<file path="src/rtl/vga_timing_generator.sv">
// VGA raster timing: divides clk to a pixel-enable strobe and walks the
// (x, y) raster. Sync/active decodes are registered alongside the coordinates.
module vga_timing_generator #(
   parameter int   H_ACTIVE = 640,
   parameter int   H_FP     = 16,
   parameter int   H_SYNC   = 96,
   parameter int   H_BP     = 48,
   parameter int   V_ACTIVE = 480,
   parameter int   V_FP     = 10,
   parameter int   V_SYNC   = 2,
   parameter int   V_BP     = 33,
   parameter int   CLK_DIV  = 2,
   parameter logic SYNC_POL = 1'b0
) (
   input  logic        clk,
   input  logic        rst,
   output logic        pix_en,
   output logic [9:0]  x,
   output logic [9:0]  y,
   output logic        hsync,
   output logic        vsync,
   output logic        active,
   output logic        line_start,
   output logic        frame_start,
   output logic [15:0] frame_count
);

   localparam int H_TOTAL = H_ACTIVE + H_FP + H_SYNC + H_BP;
   localparam int V_TOTAL = V_ACTIVE + V_FP + V_SYNC + V_BP;
   localparam int DIV_W   = (CLK_DIV > 1) ? $clog2(CLK_DIV) : 1;

   localparam logic [DIV_W-1:0] DIV_LAST = DIV_W'(CLK_DIV - 1);
   localparam logic [9:0] X_LAST   = 10'(H_TOTAL - 1);
   localparam logic [9:0] Y_LAST   = 10'(V_TOTAL - 1);
   localparam logic [9:0] X_ACT    = 10'(H_ACTIVE);
   localparam logic [9:0] Y_ACT    = 10'(V_ACTIVE);
   localparam logic [9:0] HS_START = 10'(H_ACTIVE + H_FP);
   localparam logic [9:0] HS_END   = 10'(H_ACTIVE + H_FP + H_SYNC);
   localparam logic [9:0] VS_START = 10'(V_ACTIVE + V_FP);
   localparam logic [9:0] VS_END   = 10'(V_ACTIVE + V_FP + V_SYNC);

   logic [DIV_W-1:0] div_cnt;
   logic [DIV_W-1:0] div_next;
   logic [9:0]       x_next;
   logic [9:0]       y_next;
   logic             wrap_x;
   logic             wrap_y;
   logic             hs_next;
   logic             vs_next;
   logic             act_next;

   // Decodes look at the next coordinates so they land in the same cycle as x/y.
   always_comb begin
      div_next = (div_cnt == DIV_LAST) ? '0 : div_cnt + 1'b1;
      wrap_x   = pix_en && (x == X_LAST);
      wrap_y   = wrap_x && (y == Y_LAST);
      x_next   = x;
      y_next   = y;
      if (pix_en) begin
         if (wrap_x) begin
            x_next = '0;
            y_next = wrap_y ? '0 : y + 10'd1;
         end else begin
            x_next = x + 10'd1;
         end
      end
      hs_next  = (x_next >= HS_START) && (x_next < HS_END);
      vs_next  = (y_next >= VS_START) && (y_next < VS_END);
      act_next = (x_next < X_ACT) && (y_next < Y_ACT);
   end

   always_ff @(posedge clk) begin
      if (rst) begin
         div_cnt     <= '0;
         pix_en      <= 1'b0;
         x           <= '0;
         y           <= '0;
         active      <= 1'b1;
         hsync       <= ~SYNC_POL;
         vsync       <= ~SYNC_POL;
         line_start  <= 1'b0;
         frame_start <= 1'b0;
         frame_count <= '0;
      end else begin
         div_cnt     <= div_next;
         pix_en      <= (div_next == DIV_LAST);
         x           <= x_next;
         y           <= y_next;
         active      <= act_next;
         hsync       <= hs_next ? SYNC_POL : ~SYNC_POL;
         vsync       <= vs_next ? SYNC_POL : ~SYNC_POL;
         line_start  <= wrap_x;
         frame_start <= wrap_y;
         if (wrap_y) begin
            frame_count <= frame_count + 16'd1;
         end
      end
   end

endmodule
</file>
<file path="config.mk">
export PLATFORM = ihp-sg13g2
export DESIGN_NAME = vga_timing_generator
export DESIGN_NICKNAME = d
export VERILOG_FILES = /design/src/rtl/vga_timing_generator.sv
export SDC_FILE = /design/constraint.sdc
export NUM_CORES = 1
export LEC_CHECK = 0
export ABC_CLOCK_PERIOD_IN_PS = 1500
export BUFFER_PORTS_ARGS = -buffer_cell sg13g2_buf_2
export CORE_MARGIN = 35
export CORE_UTILIZATION = 33
export DETAILED_ROUTE_END_ITERATION = 10
export GPL_ROUTABILITY_DRIVEN = 0
export HOLD_SLACK_MARGIN = 0.1
export PLACE_DENSITY = 0.54
export SYNTH_ARGS = -nofsm -noshare
export SYNTH_HDL_FRONTEND = slang
export SYNTH_SLANG_ARGS = --single-unit
</file>
<file path="constraint.sdc">
create_clock -name clk -period 1.5 [get_ports clk]
set_input_delay 0.375 -clock clk [delete_from_list [all_inputs] [get_ports clk]]
set_output_delay 0.375 -clock clk [all_outputs]
set_load 0.02 [all_outputs]
</file>
==> results of run 1 <==
-- synthesized netlist by cell type (all sizes together) --
library cell / n
dfrbpq: 42
nor2: 29
nand2: 16
buf: 13
o21ai: 12
nor2b: 11
nor3: 11
a21oi: 10
nand4: 10
xnor2: 10
xor2: 10
nand3: 9
or3: 9
and2: 8
inv: 7
or2: 6
or4: 5
nor4: 4
mux2: 3
nand2b: 3
and3: 2
and4: 2
a221oi: 1
a22oi: 1
nand3b: 1
tiehi: 1
-- kinds of logic after synthesis --
family	after synthesis	synth area share [%]
other	1	0.181
multiplexers	3	1.36
buffers and inverters	20	4.25
AO/OA/AOI/OAI	24	5.60
AND/OR/NAND/NOR	126	30.1
XOR/XNOR	20	7.23
flip-flops	42	51.2
-- per-layer routing --
layer / wire [µm] / global-route usage [%] / up-vias
Metal1: - / - / 1042
Metal2: 4410 / 8.32 / 791
Metal3: 3590 / 5.41 / 12
Metal4: 23 / 0 / 0
Metal5: 0 / 0 / -
-- flip-flops by register name, summed over array words and instances, names as in the netlist --
signal,cells
x,10
frame_count,16
line_start,1
vsync,1
y,10
div_cnt,1
hsync,1
frame_start,1
active,1
-- area by class of cell --
type	instances	area share, %
clock inverter	6	0.653
tie	42	6.09
inverter	7	0.761
sequential	42	41.2
timing repair buffer	77	13.2
clock buffer	9	2.61
multi-input combinational	173	35.6
-- metrics by stage --
stage / util, % / hold slack (ps) / std cells / setup slack (ps) / total power, mW
2_1_floorplan: - / 360 / 277 / 171 / 1.56
3_3_place_gp: 41.6 / 312 / 341 / 100 / 1.58
3_5_place_dp: 41.6 / 322 / 341 / 76.3 / 1.58
4_1_cts: 43.0 / 316 / 356 / 51.5 / 2.08
5_1_grt: 43.0 / 315 / 356 / 11.6 / 2.12
6_report: 43.0 / 324 / 356 / 119 / 2.06
-- final timing paths --
path,start,to,cells past startpoint
worst max-delay path,y[0],frame_count[10],7
worst min-delay path,rst,y[5],2
worst max register to register,y[0],frame_count[10],7
worst min register to register,frame_count[8],frame_count[8],2
-- power by group --
group	total (mW)	internal, mW	switching (mW)
clock network	0.500	0.233	0.267
registers	1.51	1.51	0.00173
logic	0.0532	0.0160	0.0372
total	2.06	1.75	0.306
-- what timing repair did --
item                       in CTS  in global routing
resized for setup               0                  2
setup endpoints to repair       0                  7
hold endpoints to repair        0                  0
setup buffers                   0                  0
==> flow_metrics.py, run 1 <==
metrics = {
    "grt": {
        "grt-ovfl-total": 0,
        "antenna_found_initial": 0,
        "track_usage_pct": 3.36,
        "grt_max_degree": 9,
        "grt_pass1_vias": 1900,
        "grt_pass1_wl_mm": 12.4,
    },
    "run_status": {
        "outcome": "finished clean",
    },
    "drt": {
        "drcViolationCount": 0,
        "via_per_inst": 5.18,
        "wl_mm": 8.02,
        "drtAntennaViolNets": 0,
        "first_pass_iters": 4,
        "drt_iter0_markers": 48,
        "wl_per_cell_um": 22.5,
        "vias": 1845,
    },
    "run": {
        "maxCapViolCount": 0,
    },
    "worst_setup_path": {
        "critical-path-top-delay-family": "simple AND/OR/NAND/NOR gates",
        "critical_path.max_fanout": 7,
        "arrival_ps": 1480,
        "cp_slowest_stage_delay_ps": 250,
        "crit_required_ps": 1600,
        "endpoint_kind": "flip-flop",
        "path_class": "reg2reg",
        "rrSetupSlack_ps": 120,
        "cp_slowest_cell": "or4_1",
        "cp-start-kind": "flip-flop",
        "cp_num_buf_inv": 2,
        "crit_chain": "or4_1, nor4_2, nand4_1, buf_2, buf_1, or3_2, a21oi_1",
    },
    "floorplan": {
        "core_region_area_um2": 11600,
        "initial_core_util_pct": 34.5,
        "die-area_um2": 32500,
        "die_w_um": 180,
        "rows": 28,
        "n_tap_cell": 0,
        "ioPinCount": 44,
        "dieHeight_um": 180,
    },
    "layout": {
        "layout_common_cells": "buf_2 (46), tiehi (42), dfrbpq_1 (41)",
        "finish.net_count": 354,
        "layout-drive-gt1-share_pct": 18.5,
        "synthToLayoutAreaGrowth_pct": 24.6,
        "stdcell_area_um2": 5000,
        "num-fill-cells": 757,
        "seq_area_um2": 2060,
        "multi_input_area_um2": 1780,
        "antennaDiodeCount": 0,
        "final_common_cell": "buf_2",
    },
    "clocking": {
        "cts.sinks": 42,
        "clk_latency_ps": 230,
        "root_buffer": "buf_4",
        "clockBufferDepth": 2,
        "cts-htree-levels": 3,
        "clk_pin_slew_ps": 50,
        "cts_made_buffers": 9,
        "cts_tree": "done",
        "hold_buffers": 0,
    },
    "power_and_ir_drop": {
        "peakVddDrop_mv": 7.80,
        "leakage_nw": 426,
        "p_per_area_nw_per_um2": 412,
    },
    "synthesis": {
        "syn-cell-area_um2": 4020,
        "synth_area_leaders": "dfrbpq_1 (51%), nor2_1 (5.2%), xnor2_1 (3.6%)",
        "synthCells": 236,
        "synth_top_area_cell": "dfrbpq_1",
        "synth_top_area_share_pct": 51.2,
        "synth_warnings": 1,
        "synth_cell_types": 33,
        "yosysSeqAreaShare_pct": 51.2,
        "synth_area_per_cell_um2": 17.0,
        "ys_seq_elements": 42,
    },
    "sta": {
        "rsz0062_at_grt": "false",
        "hold_viol_final": 0,
        "drv_slew": 0,
        "drv_fanout": 0,
        "period_minus_slack_ps": 1380,
        "setup_tns_ps": 0,
        "fmax_mhz": 724,
        "setup_viol": 0,
        "fin_crit_sh_pct": 92.1,
        "fin_skew_ps": 7.41,
        "slew_headroom_pct": 87.6,
        "worstMarginPinSlew_ps": 310,
    },
    "place": {
        "place_area_um2": 4840,
        "portBuffers": 43,
        "dp_hpwl_mm": 6.59,
    },
    "min_path": {
        "hold_class": "in2reg",
    },
}
No activity file was read; power rests on OpenSTA's default activity.
==> run 2: changes to the inputs <==
--- a/config.mk
+++ b/config.mk
@@ -5,7 +5,7 @@
 export SDC_FILE = /design/constraint.sdc
 export NUM_CORES = 1
 export LEC_CHECK = 0
-export ABC_CLOCK_PERIOD_IN_PS = 1500
+export ABC_CLOCK_PERIOD_IN_PS = 1550
 export BUFFER_PORTS_ARGS = -buffer_cell sg13g2_buf_2
 export CORE_MARGIN = 35
 export CORE_UTILIZATION = 33
==> constraint.sdc (replaced) <==
create_clock -name clk -period 1.55 [get_ports clk]
set_input_delay 0.3875 -clock clk [delete_from_list [all_inputs] [get_ports clk]]
set_output_delay 0.3875 -clock clk [all_outputs]
set_load 0.02 [all_outputs]
==> flow_metrics.py, run 2 (synthesis results as in run 1) <==
metrics = {
    "place": {
        "portBuffers": 43,
        "place_ws_ps": 97.8,
        "dp_hpwl_mm": 6.59,
    },
    "sta": {
        "hold_viol_final": 0,
        "period_minus_slack_ps": 1410,
        "whs_ps": 333,
        "worstMarginPinSlew_ps": 333,
        "drv_fanout": 0,
        "setup_slack_ps": 138,
        "fmax_mhz": 708,
        "fin_skew_ps": 2.33,
        "drv_slew": 0,
        "setup_tns_ps": 0,
        "setup_viol": 0,
        "slew_headroom_pct": 86.7,
        "rsz0062_at_grt": "false",
        "fin_crit_sh_pct": 91.1,
    },
    "drt": {
        "drtAntennaViolNets": 0,
        "first_pass_iters": 4,
        "drcViolationCount": 0,
        "via_per_inst": 5.14,
        "drt_iter0_markers": 60,
        "vias": 1808,
        "wl_per_cell_um": 22.9,
        "wl_mm": 8.05,
    },
    "floorplan": {
        "die-area_um2": 32500,
        "die_w_um": 180,
        "rows": 28,
        "ioPinCount": 44,
        "dieHeight_um": 180,
        "n_tap_cell": 0,
        "initial_core_util_pct": 34.5,
        "core_region_area_um2": 11600,
    },
    "layout": {
        "top_register": "frame_count",
        "antennaDiodeCount": 0,
        "layout-drive-gt1-share_pct": 18.8,
        "synthToLayoutAreaGrowth_pct": 24.0,
        "num-fill-cells": 746,
        "largest_reg_flops": 16,
        "finish.net_count": 350,
        "final_common_cell": "buf_2",
        "layout_common_cells": "buf_2 (46), dfrbpq_1 (42), tiehi (42)",
        "fin_util_pct": 42.8,
        "largest_registers": "frame_count: 16 flops, x: 10 flops, y: 10 flops",
    },
    "grt": {
        "track_usage_pct": 3.41,
        "grt_pass1_wl_mm": 12.6,
        "grt_pass1_vias": 1882,
        "antenna_found_initial": 0,
        "grt_max_degree": 9,
        "grt-ovfl-total": 0,
    },
    "worst_setup_path": {
        "crit_chain": "nand4_1, buf_2, nor4_2, nand4_1, buf_1, buf_1, or3_2, a21oi_1",
        "critical-path-top-delay-family": "simple AND/OR/NAND/NOR gates",
        "crit_required_ps": 1660,
        "arrival_ps": 1520,
        "endpoint_kind": "flip-flop",
        "cp_slowest_cell": "dfrbpq_1",
        "path_class": "reg2reg",
        "critical_path.max_fanout": 7,
        "cp_num_buf_inv": 3,
        "cp_slowest_stage_delay_ps": 220,
        "cp-start-kind": "flip-flop",
    },
    "clocking": {
        "clk_pin_slew_ps": 50,
        "root_buffer": "buf_4",
        "post_cts_resized": 0,
        "cts_tree": "done",
        "clk_latency_ps": 230,
        "cts.sinks": 42,
        "hold_buffers": 0,
        "clockBufferDepth": 2,
        "cts_made_buffers": 9,
        "cts-htree-levels": 3,
    },
    "power_and_ir_drop": {
        "leakage_nw": 429,
        "p_per_area_nw_per_um2": 400,
        "power_mw": 1.99,
        "peakVddDrop_mv": 5.84,
    },
    "run_status": {
        "outcome": "finished clean",
    },
    "run": {
        "maxCapViolCount": 0,
    },
    "min_path": {
        "hold_class": "in2reg",
    },
}
[run 2: worst paths after layout]
check	slack (ps)	from	endpoint	cells past startpoint
max reg2reg	140	x[1]	frame_count[12]	8
max	140	x[1]	frame_count[12]	8
min	330	rst	frame_count[1]	2
min reg2reg	340	frame_count[10]	frame_count[10]	2
[run 2: metrics by stage]
step | instance area [µm²] | instances
2_1_floorplan | 4310 | 277
3_3_place_gp | 4810 | 336
3_5_place_dp | 4810 | 336
4_1_cts | 4970 | 351
5_1_grt | 4980 | 352
6_report | 4980 | 352
[run 2: layer usage]
layer | wire length (µm) | GRT usage [%] | vias up
Metal1 | - | - | 1028
Metal2 | 4500 | 8.75 | 762
Metal3 | 3500 | 5.25 | 18
Metal4 | 48 | 0 | 0
Metal5 | 0 | 0 | -
[run 2: power breakdown]
| part | switching [mW] | internal (mW) |
|---|---|---|
| sequential | 0.00244 | 1.46 |
| clock | 0.259 | 0.225 |
| combinational | 0.0345 | 0.0137 |
[run 2: what timing repair did]
action,CTS,global route
endpoints found under the hold margin,0,0
setup buffers,0,1
endpoints found under the setup margin,0,5
[run 2: final cells by class]
cell class	count	area, µm²	area share [%]
flip-flops and latches	42	2060	41.3
multi-input cells	173	1780	35.7
repair buffers	73	637	12.8
tie cells	42	305	6.12
clock buffers	9	131	2.62
inverters	7	38.1	0.765
clock inverters	6	32.7	0.656
==> run 3: changes to the inputs <==
--- a/config.mk
+++ b/config.mk
@@ -9,10 +9,11 @@
 export BUFFER_PORTS_ARGS = -buffer_cell sg13g2_buf_2
 export CORE_MARGIN = 35
 export CORE_UTILIZATION = 33
+export CTS_CLUSTER_SIZE = 5
 export DETAILED_ROUTE_END_ITERATION = 10
 export GPL_ROUTABILITY_DRIVEN = 0
 export HOLD_SLACK_MARGIN = 0.1
-export PLACE_DENSITY = 0.54
+export SKIP_LAST_GASP = 1
 export SYNTH_ARGS = -nofsm -noshare
 export SYNTH_HDL_FRONTEND = slang
 export SYNTH_SLANG_ARGS = --single-unit
==> flow_metrics.py, run 3 (synthesis results as in run 1) <==
metrics = {
    "layout": {
        "largest_registers": "frame_count: 16 flops, x: 10 flops, y: 10 flops",
        "layout-drive-gt1-share_pct": 18.1,
        "multi_input_area_um2": 1780,
        "largest_reg_flops": 16,
        "synthToLayoutAreaGrowth_pct": 22.9,
        "antennaDiodeCount": 0,
        "num-fill-cells": 739,
        "seq_area_um2": 2060,
        "final_common_cell": "buf_2",
        "layout_common_cells": "buf_2 (45), dfrbpq_1 (42), tiehi (42)",
        "fin_util_pct": 42.4,
        "top_register": "frame_count",
        "finish.net_count": 347,
    },
    "grt": {
        "antenna_found_initial": 0,
        "track_usage_pct": 3.36,
        "grt-ovfl-total": 0,
        "grt_pass1_vias": 1885,
        "grt_max_degree": 9,
        "grt_pass1_wl_mm": 12.4,
    },
    "place": {
        "dp_hpwl_mm": 6.39,
        "place_ws_ps": 120,
        "portBuffers": 43,
    },
    "worst_setup_path": {
        "cp-start-kind": "flip-flop",
        "rr_worst_depth": 7,
        "endpoint_kind": "flip-flop",
        "path_class": "reg2reg",
        "arrival_ps": 1570,
        "worstReg2RegEnd": "y[4]",
        "critical-path-top-delay-family": "simple AND/OR/NAND/NOR gates",
        "cp_slowest_stage_delay_ps": 230,
        "r2r_start": "x[6]",
        "critical_path.max_fanout": 8,
        "rrSetupSlack_ps": 80,
        "cp_slowest_cell": "dfrbpq_1",
        "crit_required_ps": 1660,
        "cp_num_buf_inv": 2,
        "crit_chain": "or2_1, nor3_2, buf_1, buf_1, nand3_1, or3_1, a21oi_1",
        "critPathMostFrequentCell": "buf_1",
    },
    "drt": {
        "drt-metal2-wl_mm": 4.17,
        "wl_mm": 7.88,
        "wl_per_cell_um": 22.6,
        "first_pass_iters": 5,
        "drtAntennaViolNets": 0,
        "vias": 1862,
        "drcViolationCount": 0,
        "drt_iter0_markers": 71,
        "via_per_inst": 5.34,
        "dr_wl_metal4_um": 85,
        "top_layer": "Metal4",
        "wl_metal3_mm": 3.63,
    },
    "clocking": {
        "cts-htree-levels": 3,
        "post-cts-setup-buffers": 0,
        "post_cts_resized": 0,
        "cts.sinks": 42,
        "cts_tree": "done",
        "hold_buffers": 0,
        "root_buffer": "buf_4",
        "clk_pin_slew_ps": 50,
        "clockBufferDepth": 2,
        "clk_latency_ps": 240,
        "cts_made_buffers": 9,
    },
    "min_path": {
        "whs_path_depth": 2,
        "min_to": "frame_count[10]",
        "hold_start": "frame_count[10]",
        "hold_class": "reg2reg",
    },
    "floorplan": {
        "dieHeight_um": 180,
        "die-area_um2": 32500,
        "initial_core_util_pct": 34.5,
        "core_region_area_um2": 11600,
        "rows": 28,
        "n_tap_cell": 0,
        "die_w_um": 180,
        "ioPinCount": 44,
    },
    "sta": {
        "period_minus_slack_ps": 1470,
        "fin_skew_ps": 7.09,
        "worstMarginPinSlew_ps": 274,
        "drv_slew": 0,
        "setup_slack_ps": 82.0,
        "hold_viol_final": 0,
        "drv_fanout": 0,
        "setup_tns_ps": 0,
        "fin_crit_sh_pct": 94.7,
        "slew_headroom_pct": 89.1,
        "fmax_mhz": 681,
        "setup_viol": 0,
        "rsz0062_at_grt": "false",
    },
    "run": {
        "maxCapViolCount": 0,
    },
    "power_and_ir_drop": {
        "p_per_area_nw_per_um2": 402,
        "leakage_nw": 435,
        "peakVddDrop_mv": 4.93,
    },
    "run_status": {
        "outcome": "finished clean",
    },
}
-- run 3: stage by stage --
stage	power [mW]	instances	hold WS (ps)	area (µm²)
4_1_cts	2.00	349	332	4930
6_report	1.98	349	329	4930
3_3_place_gp	1.52	334	317	4770
5_1_grt	2.06	349	348	4930
2_1_floorplan	1.51	277	360	4310
3_5_place_dp	1.52	334	318	4770
-- run 3: per-layer routing --
layer   vias to the layer above  GRT usage, %
Metal1                     1020             -
Metal5                        -             0
Metal3                       25          5.44
Metal4                        0             0
Metal2                      817          8.29
-- run 3: final cells by class --
cell class | instances | area share, %
tie cells | 42 | 6.18
multi-input cells | 173 | 36.1
inverters | 7 | 0.772
clock buffers | 9 | 2.65
flip-flops and latches | 42 | 41.7
repair buffers | 70 | 12.0
clock inverters | 6 | 0.662
-- run 3: how the worst max path moves through the flow --
stage	slack [ps]	endpoint	startpoint	depth (start not counted)
2_1_floorplan	220	frame_count[15]	div_cnt	7
3_3_place_gp	150	y[4]	x[6]	7
3_5_place_dp	120	y[4]	x[6]	7
4_1_cts	90	y[4]	x[6]	7
5_1_grt	10	y[4]	x[6]	7
6_report	80	y[4]	x[6]	7
-- run 3: power by group --
group	switching [mW]	internal, mW	total [mW]
combinational	0.0328	0.0118	0.0447
clock	0.253	0.225	0.479
sequential	0.00404	1.46	1.46
-- run 3: tightest hold or removal path, cell delays in order (launching register included) --
cell and delay [ps]:
dfrbpq_1 200, o21ai_1 50, a21oi_1 50
